File: config.mk
export PLATFORM = ihp-sg13g2
export DESIGN_NAME = stream_unpacker
export DESIGN_NICKNAME = d
export VERILOG_FILES = /design/src/rtl/stream_unpacker_pkg.sv /design/src/rtl/stream_unpacker_byte_sel.sv /design/src/rtl/stream_unpacker.sv
export SDC_FILE = /design/constraint.sdc
export NUM_CORES = 1
export LEC_CHECK = 0
export BUFFER_PORTS_ARGS = -buffer_cell sg13g2_buf_2
export CAP_MARGIN = 20
export CORE_ASPECT_RATIO = 1.25
export CORE_MARGIN = 25
export CORE_UTILIZATION = 28
export CTS_CLUSTER_DIAMETER = 80
export CTS_CLUSTER_SIZE = 5
export DETAILED_ROUTE_END_ITERATION = 8
export HOLD_SLACK_MARGIN = 0.08
export PLACE_DENSITY_LB_ADDON = 0.3
export SKIP_LAST_GASP = 1
export SLEW_MARGIN = 5
export SYNTH_ARGS = -nofsm -noshare
export SYNTH_HDL_FRONTEND = slang
export SYNTH_SLANG_ARGS = --single-unit
export TNS_END_PERCENT = 20
File: constraint.sdc
create_clock -name clk -period 1.55 [get_ports clk]
set_input_delay 0.31 -clock clk [delete_from_list [all_inputs] [get_ports clk]]
set_output_delay 0.31 -clock clk [all_outputs]
set_load 0.03 [all_outputs]
File: src/rtl/stream_unpacker_pkg.sv
// Shared stream definitions for the word FIFO and the byte unpacker.
// The FIFO stores {last, data} words; the unpacker walks them out one byte at a time.
package stream_unpacker_pkg;

    localparam int WORD_W   = 32;
    localparam int FIFO_W   = 33;
    localparam int LAST_BIT = 32;

    typedef struct packed {
        logic              last;
        logic [WORD_W-1:0] data;
    } stream_word_t;

    typedef enum logic {
        ST_EMPTY = 1'b0,
        ST_SHIFT = 1'b1
    } unpack_state_t;

endpackage

File: src/rtl/stream_unpacker_byte_sel.sv
// Combinational byte mux: picks one byte of the held word for the current output position.
module stream_unpacker_byte_sel
    import stream_unpacker_pkg::*;
#(
    parameter int BYTES     = 4,
    parameter int MSB_FIRST = 0,
    parameter int IDX_W     = 2
) (
    input  logic [8*BYTES-1:0] data,
    input  logic [IDX_W-1:0]   idx,
    output logic [7:0]         byte_out
);

    logic [IDX_W-1:0] sel;

    // With MSB_FIRST the position counts down from the top byte instead of up from byte 0.
    always_comb begin
        sel = idx;
        if (MSB_FIRST != 0) begin
            sel = IDX_W'(BYTES - 1) - idx;
        end
    end

    always_comb begin
        byte_out = 8'h00;
        for (int i = 0; i < BYTES; i++) begin
            if (sel == IDX_W'(i)) begin
                byte_out = data[8*i +: 8];
            end
        end
    end

endmodule

File: src/rtl/stream_unpacker.sv
// Serialises {last, data} words into a byte stream with zero bubbles between words,
// and counts packets whose final byte has been handed downstream.
module stream_unpacker
    import stream_unpacker_pkg::*;
#(
    parameter int BYTES     = 4,
    parameter int MSB_FIRST = 0,
    parameter int CNT_W     = 16
) (
    input  logic               clk,
    input  logic               nrst,
    input  logic               in_valid,
    input  logic [8*BYTES:0]   in_data,
    output logic               in_ready,
    output logic               out_valid,
    output logic [7:0]         out_data,
    output logic               out_last,
    input  logic               out_ready,
    output logic [CNT_W-1:0]   pkt_count,
    output logic               busy
);

    localparam int DATA_W = 8 * BYTES;
    localparam int IDX_W  = (BYTES > 1) ? $clog2(BYTES) : 1;
    localparam logic [IDX_W-1:0] LAST_IDX = IDX_W'(BYTES - 1);

    unpack_state_t     state_q, state_d;
    logic [DATA_W-1:0] hold_data_q, hold_data_d;
    logic              hold_last_q, hold_last_d;
    logic [IDX_W-1:0]  idx_q, idx_d;
    logic [CNT_W-1:0]  pkt_count_q, pkt_count_d;

    logic       full;
    logic       last_byte;
    logic       in_fire;
    logic       out_fire;
    logic [7:0] sel_byte;

    assign full      = (state_q == ST_SHIFT);
    assign last_byte = (idx_q == LAST_IDX);
    assign out_fire  = full & out_ready;

    // Ready looks through to out_ready so the next word loads as the last byte leaves.
    assign in_ready  = ~full | (out_fire & last_byte);
    assign in_fire   = in_valid & in_ready;

    always_ff @(posedge clk or negedge nrst) begin
        if (!nrst) begin
            state_q     <= ST_EMPTY;
            hold_data_q <= '0;
            hold_last_q <= 1'b0;
            idx_q       <= '0;
            pkt_count_q <= '0;
        end else begin
            state_q     <= state_d;
            hold_data_q <= hold_data_d;
            hold_last_q <= hold_last_d;
            idx_q       <= idx_d;
            pkt_count_q <= pkt_count_d;
        end
    end

    always_comb begin
        state_d     = state_q;
        hold_data_d = hold_data_q;
        hold_last_d = hold_last_q;
        idx_d       = idx_q;
        pkt_count_d = pkt_count_q;

        case (state_q)
            ST_EMPTY: begin
                if (in_fire) begin
                    hold_data_d = in_data[DATA_W-1:0];
                    hold_last_d = in_data[DATA_W];
                    idx_d       = '0;
                    state_d     = ST_SHIFT;
                end
            end
            ST_SHIFT: begin
                if (out_fire) begin
                    if (!last_byte) begin
                        idx_d = idx_q + IDX_W'(1);
                    end else if (in_fire) begin
                        hold_data_d = in_data[DATA_W-1:0];
                        hold_last_d = in_data[DATA_W];
                        idx_d       = '0;
                    end else begin
                        idx_d   = '0;
                        state_d = ST_EMPTY;
                    end
                end
            end
            default: begin
                state_d = ST_EMPTY;
                idx_d   = '0;
            end
        endcase

        // Counter wraps naturally at 2^CNT_W.
        if (out_fire && out_last) begin
            pkt_count_d = pkt_count_q + CNT_W'(1);
        end
    end

    stream_unpacker_byte_sel #(
        .BYTES     (BYTES),
        .MSB_FIRST (MSB_FIRST),
        .IDX_W     (IDX_W)
    ) u_byte_sel (
        .data     (hold_data_q),
        .idx      (idx_q),
        .byte_out (sel_byte)
    );

    assign out_valid = full;
    assign busy      = full;
    assign out_data  = full ? sel_byte : 8'h00;
    assign out_last  = full & hold_last_q & last_byte;
    assign pkt_count = pkt_count_q;

endmodule

Word-level counts from Yosys, hierarchy flattened:

Cells that the tools add are included.
Widths: inputs -> output; s select.

* $add $sub $neg: 2
* $mul: 0
* div/mod/pow operators: 0
* order comparisons: 0
* eq/ne operators: 6
* shifts and indexed selects: 0
* muxes and demuxes: 21
* bitwise operators: 7
* reduce and logical (&&, ||, !) cells: 4

Operator list (count)
* $mux 32: 3
* $pmux 32 s2: 1
* $mux 8: 5
* $add 16x1->16 const B: 1
* $mux 1: 6
* $mux 2: 3
* $and 1x1->1: 5
* $eq 2x2->1 const B: 2
* $ne 2x1->1 const B: 2
* $pmux 1 s2: 2
* $pmux 2 s2: 1
* $reduce_and 2->1: 2
* $add 2x1->2 const B: 1
* $eq 2x1->1 const B: 1
* $logic_not 2->1: 1
* $ne 2x2->1 const B: 1
* $logic_and 1x1->1: 1
* $not 1->1: 1
* $or 1x1->1: 1

* register bits: 52
* latch bits: 0
* RAM bits: 0
* bits in read-only memories: 0
* input port bits: 37
* output and inout port bits: 28
* memories: 0

Longest topological paths before layout:

Gate-level depths: netlist of run 1.

* depth after elaboration: 8
* mapped depth: 7
* gate-level depth less buffers: 4

By module:

From an unflattened synthesis of run 1, not the netlist that was laid out.

* cell total of the unflattened synthesis: 164
* area, all modules: 4329.1 um^2

By module, submodules not included
* stream_unpacker: instances 1, cells an instance 154, area each 3933.6 um^2, seq. area each 2547.4 um^2
* stream_unpacker_byte_sel: instances 1, cells an instance 10, area each 395.5 um^2, seq. area each 0.0 um^2

Worst setup path after synthesis of run 1:

No wires, ideal clock.

* kind: in2reg
* from: input port out_ready
* to: register hold_last_q
* setup time: 0.122 ns
* arrival time: 1.144 ns
* required time: 1.428 ns
* path slack: 0.284 ns
* stages on the path: 7
* path buffers: 3
* cells stage by stage: nand3_1 > buf_2 > nand2_1 > and2_1 > buf_2 > buf_4 > mux2_1

* longest elaborated chain between the ends: 8
* elaborated cells between the ends (all ways): 10
* those cells by class: eq/ne (1); mux (4); bitwise (4); reduce/logical (1)

Ends and longest elaborated chain
* start: declaration: RTL line stream_unpacker.sv:18 `input logic out_ready,`
* $and 1x1->1 *: RTL line stream_unpacker.sv:41 `assign out_fire = full & out_ready;`
* $and 1x1->1 *: RTL line stream_unpacker.sv:44 `assign in_ready = ~full | (out_fire & last_byte);`
* $or 1x1->1 *: RTL line stream_unpacker.sv:44
* via in_ready: RTL line stream_unpacker.sv:14 `output logic in_ready,`
* $and 1x1->1 *: RTL line stream_unpacker.sv:45 `assign in_fire = in_valid & in_ready;`
* $mux 1 *
* $mux 1 (2 in series)
* $pmux 1 s2 *
* end signal: assignment: RTL line stream_unpacker.sv:57 `hold_last_q <= hold_last_d;`
* end: declaration: RTL line stream_unpacker.sv:29 `logic hold_last_q, hold_last_d;`

Mark *: on every way through the listed nets, which the timed path passes. The rest lies on a longest branch. The select of a mux whose other input is x is not followed.
A chain may end at the register's enable or synchronous reset.

Worst setup path in the final report of run 1:

* from: register idx_q[1]
* to: output port out_data[1]

* longest elaborated chain between the ends: 6
* elaborated cells between the ends (all ways): 9
* those cells by class: eq/ne (3); mux (5); reduce/logical (1)

Ends and longest elaborated chain
* start: declaration: RTL line stream_unpacker.sv:30 `logic [IDX_W-1:0] idx_q, idx_d;`
* start signal: assignment: RTL line stream_unpacker.sv:58 `idx_q <= idx_d;`
* $logic_not 2->1: RTL line stream_unpacker_byte_sel.sv:27 `if (sel == IDX_W'(i)) begin`
* $mux 8 (3 in series): RTL line stream_unpacker_byte_sel.sv:27
* $mux 8 *: RTL line stream_unpacker_byte_sel.sv:27
* $mux 8 *: RTL line stream_unpacker.sv:117 `assign out_data = full ? sel_byte : 8'h00;`
* end: declaration: RTL line stream_unpacker.sv:16 `output logic [7:0] out_data,`

Mark *: on every way between the ends. The rest lies on a longest branch, timed or not.

==> flow_summary.yaml, run 1 <==
drt:
  post_drt_wl_per_cell_um: 32.8
  drt-vias-per-instance: 5.64
  drc: 0
  drt_first_pass_iters: 4
  drt_wl_total_um: 8410
  drt-initial-drc-count: 43
  vias: 1444
  drtAntennaViolNets: 0
timing:
  rsz0062_at_grt: "no"
  tightestPinTransition_ns: 0.306
  fmax_ghz: 0.697
  hold_viol: 0
  tns_ns: 0
  period_share: 0.925
  setup_violations: 0
  period_minus_slack_ns: 1.43
  drv_fanout: 0
  finalMaxSlewViolations: 0
  whs_ns: 0.238
  max-slew-margin-rel: 0.878
  clock-skew-final_ns: 0.00219
global_routing:
  grt_pass1_vias: 1644
  grt_max_degree: 9
  antenna_found_initial: 0
  track_usage: 0.0386
  grt_pass1_wl_um: 12300
  overflow: 0
pwr:
  powerDensity_mw_per_mm2: 928
  seqPwrFrac: 0.575
  p_clk_frac: 0.108
  switching_share: 0.247
  pwr-share-comb: 0.317
  vdd_drop_max_uv: 4850
  p_total_mw: 4.71
  p_int_mw: 3.54
  leakage_nw: 644
  switchingPower_mw: 1.16
finish:
  fin_cells: 256
  syn_to_final_growth_pct: 18.5
  finish.net_count: 291
  antenna_cells: 0
  drive_gt1_frac: 0.320
worst_setup_path:
  worstPathArrival_ns: 1.12
  r2r_start: "idx_q[0]$_DFFE_PN0P_"
  end_kind: "output pin"
  start_kind: "flop"
  critical_path.most_common_cell: "buf_2"
  critPathBufInv: 2
  max_stage_delay_ns: 0.27
  critPathKind: "reg2out"
  path_max_fanout: 7
  ff2ff_path_depth: 5
  cp_top_family: "buffers and inverters"
  crit_slowest_cell: "mux4_1"
  crit_cells: 4
  critPathRequiredTime_ns: 1.24
  timing.rr.end: "pkt_count[9]$_DFFE_PN0P_"
  r2r_setup_slack_ns: 0.27
  path_cells: "buf_2 > mux4_1 > and2_1 > buf_2"
clock_tree:
  clockBufferDepth: 2
  ctsHoldBuffers: 0
  cts.sinks: 52
  clk_pin_slew_worst_paths_ns: 0.05
  cts_made_buffers: 9
  cts_setup_buffers: 0
  ctsResizeCount: 0
  cts_tree: "done"
  insertion_delay_ns: 0.23
  cts-root-buf: "buf_4"
  h-tree-depth: 3
min_path:
  min_from: "in_valid"
  hold_depth: 2
  whs_endpoint: "idx_q[0]$_DFFE_PN0P_"
  holdCritPathClass: "in2reg"
status:
  outcome: "finished clean"
synth:
  synth_fp_nets: 206
  ys_ff_latch: 52
  ys_seq_area_frac: 0.595
  syn_inst: 169
  synth_cell_type_count: 22
  synth_area_sq_mm: 0.00428
  yosysWarnings: 1
  syn_area_per_cell_sq_um: 25.3
floorplan:
  start_util: 0.286
  taps: 0
  io_pins: 65
  die_area_sq_mm: 0.0302
  dieWidth_um: 161
  rows: 36
  core_sq_mm: 0.0150
  die_height_um: 188
place:
  port_buffers: 64
  dpl.cell_count: 243
  gp_congestion: 0.531
  place_hpwl_um: 6670
job:
  cap_violations: 0
==> cells by family after synthesis <==
kind of cell,after synthesis,share of synthesized area
compound gates,2,0.00424
mux,41,0.211
buf+inv,11,0.0280
flops,52,0.595
simple gates,45,0.100
xor+xnor,18,0.0611
==> cell type report <==
| type | instances | area (sq um) |
|---|---|---|
| Fill cell | 965 | 9890 |
| Clock buffer | 9 | 131 |
| Timing Repair Buffer | 84 | 755 |
| Inverter | 1 | 5.44 |
| Multi-Input combinational cell | 106 | 1610 |
| Sequential cell | 52 | 2550 |
| Clock inverter | 4 | 21.8 |
==> metrics by stage <==
step            util  worst slack (ns)  area, sq um
2_1_floorplan      -             0.284         4280
3_3_place_gp   0.329             0.233         4920
3_5_place_dp   0.329             0.175         4920
4_1_cts        0.339           0.00851         5070
5_1_grt        0.339            0.0188         5070
6_report       0.339             0.116         5070
==> how the worst max path moves through the flow <==
| stage | start | to | slack (ns) |
|---|---|---|---|
| global placement | out_ready | pkt_count[12]$_DFFE_PN0P_ | 0.23 |
| CTS | idx_q[0]$_DFFE_PN0P_ | out_data[4] | 0.009 |
| finish | idx_q[1]$_DFFE_PN0P_ | out_data[1] | 0.12 |
| detailed placement | out_ready | pkt_count[9]$_DFFE_PN0P_ | 0.17 |
| floorplan | out_ready | hold_last_q$_DFFE_PN0P_ | 0.28 |
| global route | idx_q[1]$_DFFE_PN0P_ | out_data[1] | 0.02 |
==> power by group through the flow <==
| stage | Combinational (mW) | Clock [mW] | Sequential, mW |
|---|---|---|---|
| after floorplan | 1.09 | 0 | 2.70 |
| after global placement | 1.52 | 0 | 2.74 |
| after detailed placement | 1.53 | 0 | 2.75 |
| after CTS | 1.53 | 0.535 | 2.72 |
| after global routing | 1.61 | 0.587 | 2.76 |
| final | 1.49 | 0.511 | 2.71 |
==> layer usage <==
layer | part of all wire | vias up | global-route usage | routed length, um
Metal4 | 0.0012 | 0 | 0 | 10
Metal5 | 0 | - | 0 | 0
Metal2 | 0.53 | 622 | 0.0950 | 4470
Metal3 | 0.47 | 4 | 0.0629 | 3930
Metal1 | - | 818 | - | -
==> flip-flops by register name, summed over array words and instances, names as in the netlist <==
signal,count
busy,1
pkt_count,16
idx_q,2
hold_data_q,32
hold_last_q,1
==> synth_stat cells (all sizes together) <==
master	count	area, sq um
mux2	33	599
xnor2	13	189
nand4	4	43.5
dfrbpq	52	2550
nand3	8	72.6
buf	10	114
and4	2	29.0
nor2	2	14.5
nor4	3	43.5
nand2	10	72.6
inv	1	5.44
nand2b	3	27.2
xor2	5	72.6
mux4	8	305
nor3	1	9.07
and3	2	25.4
and2	10	90.7
o21ai	2	18.1
==> placed cells by master, fill, tap and decap left out <==
cell | Yosys | routed
xnor2_1 | 13 | 13
and4_1 | 2 | 2
nand2_1 | 10 | 10
dfrbpq_1 | 52 | 52
buf_2 | 2 | 71
buf_1 | 4 | 12
and3_1 | 2 | 2
and2_1 | 10 | 10
nand4_1 | 4 | 4
nor3_1 | 1 | 1
nand3_1 | 8 | 8
mux2_1 | 33 | 33
nor4_1 | 2 | 2
nor4_2 | 1 | 1
nor2_1 | 2 | 2
nand2b_1 | 3 | 3
xor2_1 | 5 | 5
inv_1 | 1 | 5
buf_8 | 1 | 1
o21ai_1 | 2 | 2
mux4_1 | 8 | 8
buf_4 | 3 | 9
Power figures use the tool's default switching activity.
==> inputs of run 2 (changes only) <==
Settings changed: REMOVE_ABC_BUFFERS set to 1.
Clock period 1.55 ns to 1.4 ns, I/O delays scaled along.
==> run 2 against run 1 <==
First-iteration DRC count fell by 12%. Utilization rose by 0.61 points. Register-to-register slack got worse by 0.06 ns. Clock power rose by 12%. Sequential share of layout area fell by 0.88 points. Via count rose by 3.4%. Cell area rose by 1.8%. Critical path type unchanged. Critical endpoint is now out_data[4].
==> flow_summary.yaml, run 2 (synthesis gave the netlist of run 1 again) <==
timing:
  clock-skew-final_ns: 0.00322
  setup_violations: 0
  drv_fanout: 0
  tightestPinTransition_ns: 0.281
  finalMaxSlewViolations: 0
  rsz0062_at_grt: "yes"
  whs_ns: 0.204
  period_minus_slack_ns: 1.34
  max-slew-margin-rel: 0.888
  period_share: 0.954
  fmax_ghz: 0.749
  hold_viol: 0
drt:
  drt-initial-drc-count: 38
  drtAntennaViolNets: 0
  drt_wl_total_um: 8410
  drc: 0
  drt-vias-per-instance: 5.74
  drt_first_pass_iters: 4
  vias: 1493
  post_drt_wl_per_cell_um: 32.3
finish:
  layout_commonest_cell: "buf_2"
  fin_cells: 260
  seqCellArea_sq_mm: 0.00255
  largest_reg_flops: 32
  antenna_cells: 0
  syn_to_final_growth_pct: 20.7
  layout_common_cells: "buf_2, dfrbpq_1, mux2_1"
  drive_gt1_frac: 0.331
  finish.net_count: 295
  fillers: 949
  multiInputGateArea_sq_mm: 0.00161
  final_core_util: 0.345
  top_register: "hold_data_q"
worst_setup_path:
  cp_top_family: "buffers and inverters"
  critPathBufInv: 2
  critPathRequiredTime_ns: 1.12
  crit_slowest_cell: "mux4_1"
  start_kind: "flop"
  worstPathArrival_ns: 1.06
  max_stage_delay_ns: 0.25
  path_max_fanout: 8
  r2r_start: "idx_q[1]$_DFFE_PN0P_"
  path_cells: "buf_4 > mux4_1 > and2_1 > buf_2"
  critPathKind: "reg2out"
  end_kind: "output pin"
  startpoint: "idx_q[1]$_DFFE_PN0P_"
clock_tree:
  cts_tree: "done"
  h-tree-depth: 3
  cts_setup_buffers: 0
  cts_made_buffers: 9
  cts-root-buf: "buf_4"
  clockBufferDepth: 2
  insertion_delay_ns: 0.24
  clk_pin_slew_worst_paths_ns: 0.05
  cts.sinks: 52
global_routing:
  grt_pass1_vias: 1697
  antenna_found_initial: 0
  grt_pass1_wl_um: 12800
  track_usage: 0.0395
  overflow: 0
  grt_max_degree: 9
status:
  outcome: "finished clean"
floorplan:
  rows: 36
  io_pins: 65
  die_area_sq_mm: 0.0302
  start_util: 0.286
  die_height_um: 188
  taps: 0
  core_sq_mm: 0.0150
  dieWidth_um: 161
pwr:
  powerDensity_mw_per_mm2: 1030
  leakage_nw: 642
  vdd_drop_max_uv: 8800
place:
  dpl.cell_count: 247
  place_hpwl_um: 6720
  gp_congestion: 0.524
  port_buffers: 64
min_path:
  min_from: "in_valid"
  holdCritPathClass: "in2reg"
job:
  cap_violations: 0
run 2: cell count changes in the layout (fill, tap and decap cells not counted), sizes merged:
cell | previous run | this run
buf | 93 | 97
run 2: power by group:
| group | internal (mW) | total [mW] | switching [mW] |
|---|---|---|---|
| Clock | 0.246 | 0.570 | 0.324 |
| Sequential | 2.77 | 2.98 | 0.217 |
| Combinational | 0.968 | 1.74 | 0.771 |
| Total | 3.98 | 5.29 | 1.31 |
run 2: metrics by stage:
stage	worst slack (ns)	cell area, sq um	setup TNS (ns)	power, mW
after floorplan	-0.576	4160	-19.09	4.16
after global placement	0.0968	4990	0	4.76
after detailed placement	0.0431	4990	0	4.78
after CTS	-0.0149	5150	-0.0426	5.37
after global routing	-0.0289	5160	-0.119	5.57
final	0.0647	5160	0	5.29
run 2: cell type report:
class / count / share of cell area
sequential: 52 / 0.493
multi-input combinational: 106 / 0.312
timing repair buffer: 88 / 0.164
clock buffer: 9 / 0.0253
clock inverter: 4 / 0.00422
inverter: 1 / 0.00105
run 2: final timing paths:
check                                              end  slack (ns)  cells after the start
max in group asynchronous  hold_data_q[24]$_DFFE_PN0P_        0.65                      3
min in group asynchronous    pkt_count[12]$_DFFE_PN0P_        0.29                      1
min reg2reg                  pkt_count[15]$_DFFE_PN0P_        0.29                      1
max reg2reg                   pkt_count[9]$_DFFE_PN0P_        0.21                      5
min                               idx_q[0]$_DFFE_PN0P_        0.20                      2
max                                        out_data[4]        0.06                      4
run 2: per-layer routing:
layer / global-route usage / wire length, um
Metal5: 0 / 3
Metal4: 0 / 67
Metal3: 0.0680 / 4080
Metal2: 0.0925 / 4260
run 2: timing repair:
action | CTS | global route
endpoints found under the setup margin | 8 | 8
resized for setup | 2 | 3
endpoints found under the hold margin | 0 | 0
hold buffers | 0 | 0
==> inputs of run 3 (changes only) <==
Settings changed: CORE_ASPECT_RATIO 1.25 to unset.
==> run 3 against run 2 <==
Critical path type unchanged. Global-route usage decreased by 0.082 points. Hold slack improved by 0.012 ns. Utilization about the same. Wire length decreased by 1.9%. Cell area decreased by 0.74%.
==> flow_summary.yaml, run 3 (synthesis gave the netlist of run 1 again) <==
status:
  outcome: "finished clean"
finish:
  final_cell_area_sq_mm: 0.00512
  finish.net_count: 297
  antenna_cells: 0
  syn_to_final_growth_pct: 19.8
  multiInputGateArea_sq_mm: 0.00161
  drive_gt1_frac: 0.317
  layout_commonest_cell: "buf_2"
  layout_common_cells: "buf_2, dfrbpq_1, mux2_1"
  largest_reg_flops: 32
  final_core_util: 0.345
  top_register: "hold_data_q"
  fillers: 943
  seqCellArea_sq_mm: 0.00255
floorplan:
  rows: 32
  start_util: 0.288
  die_height_um: 174
  core_sq_mm: 0.0149
  taps: 0
  die_area_sq_mm: 0.0301
  io_pins: 65
  dieWidth_um: 174
clock_tree:
  clockBufferDepth: 2
  h-tree-depth: 3
  cts_setup_buffers: 0
  cts_made_buffers: 9
  insertion_delay_ns: 0.24
  clk_pin_slew_worst_paths_ns: 0.05
  ctsHoldBuffers: 0
  cts-root-buf: "buf_4"
  cts.sinks: 52
  cts_tree: "done"
pwr:
  vdd_drop_max_uv: 6510
  leakage_nw: 638
  p_int_mw: 3.94
  p_total_mw: 5.25
  p_clk_frac: 0.110
  seqPwrFrac: 0.570
  switching_share: 0.248
  powerDensity_mw_per_mm2: 1020
  pwr-share-comb: 0.319
  switchingPower_mw: 1.30
drt:
  post_drt_wl_per_cell_um: 31.5
  wl_metal3_um: 4360
  highest_layer: "Metal3"
  drt-initial-drc-count: 31
  drt_wl_total_um: 8250
  drtAntennaViolNets: 0
  vias: 1501
  dr_wl_metal4_um: 0
  drc: 0
  drt_first_pass_iters: 2
  drt-vias-per-instance: 5.73
  wl_metal2_um: 3890
job:
  cap_violations: 0
worst_setup_path:
  path_max_fanout: 7
  worstPathArrival_ns: 1.04
  critPathRequiredTime_ns: 1.12
  end_kind: "output pin"
  critPathKind: "reg2out"
  start_kind: "flop"
global_routing:
  grt_pass1_wl_um: 12700
  grt_max_degree: 9
  grt_pass1_vias: 1790
  track_usage: 0.0387
  overflow: 0
  antenna_found_initial: 0
place:
  place_area_sq_mm: 0.00495
  place_hpwl_um: 6550
  port_buffers: 64
  dp_slack_ns: 0.0544
  gp_congestion: 0.528
timing:
  setup_violations: 0
  setup_slack_ns: 0.0804
  finalMaxSlewViolations: 0
  rsz0062_at_grt: "yes"
  period_share: 0.943
  clock-skew-final_ns: 0.00858
  period_minus_slack_ns: 1.32
  fmax_ghz: 0.758
  tightestPinTransition_ns: 0.280
  hold_viol: 0
  max-slew-margin-rel: 0.888
  tns_ns: 0
  drv_fanout: 0
min_path:
  holdCritPathClass: "in2async"
[run 3: worst paths after layout]
kind                                               to  slack [ns]  cells past startpoint                      start
min                        hold_data_q[5]$_DFFE_PN0P_        0.22                      1                       nrst
max reg2reg                  pkt_count[9]$_DFFE_PN0P_        0.13                      5       idx_q[0]$_DFFE_PN0P_
min reg2reg                 pkt_count[15]$_DFFE_PN0P_        0.28                      1  pkt_count[15]$_DFFE_PN0P_
min in group clk                 idx_q[0]$_DFFE_PN0P_        0.22                      2                   in_valid
max                                       out_data[4]        0.08                      4       idx_q[1]$_DFFE_PN0P_
max in group asynchronous    pkt_count[5]$_DFFE_PN0P_        0.71                      3                       nrst
[run 3: final cells by class]
| class | instances | share of cell area |
|---|---|---|
| flip-flops and latches | 52 | 0.498 |
| clock inverters | 4 | 0.00425 |
| clock buffers | 9 | 0.0255 |
| repair buffers | 90 | 0.157 |
| multi-input cells | 106 | 0.314 |
| inverters | 1 | 0.00106 |
[run 3: layer usage]
layer / track usage / vias up
Metal1: - / 835
Metal2: 0.0804 / 666
Metal3: 0.0745 / 0
Metal4: 0 / 0
Metal5: 0 / -
[run 3: power by group through the flow]
| stage | Combinational [mW] | Clock, mW | Sequential, mW |
|---|---|---|---|
| 2_1_floorplan | 1.09 | 0 | 3.07 |
| 3_3_place_gp | 1.68 | 0 | 3.03 |
| 3_5_place_dp | 1.69 | 0 | 3.03 |
| 4_1_cts | 1.70 | 0.608 | 3.00 |
| 5_1_grt | 1.82 | 0.665 | 3.04 |
| 6_report | 1.68 | 0.579 | 2.99 |
[run 3: timing repair]
item | CTS | global route
endpoints found under the setup margin | 9 | 11
hold endpoints to repair | 0 | 0
gates resized for setup | 2 | 6
[run 3: stage by stage]
step | cells | hold slack [ns]
final | 262 | 0.215
after global routing | 262 | 0.187
after CTS | 262 | 0.200
after detailed placement | 249 | 0.272
after global placement | 249 | 0.269
after floorplan | 159 | 0.299
[run 3: critical path, stage by stage (launching register included)]
cell      delay [ns]
dfrbpq_1        0.22
buf_4           0.16
mux4_1          0.24
and2_1          0.08
buf_2           0.11
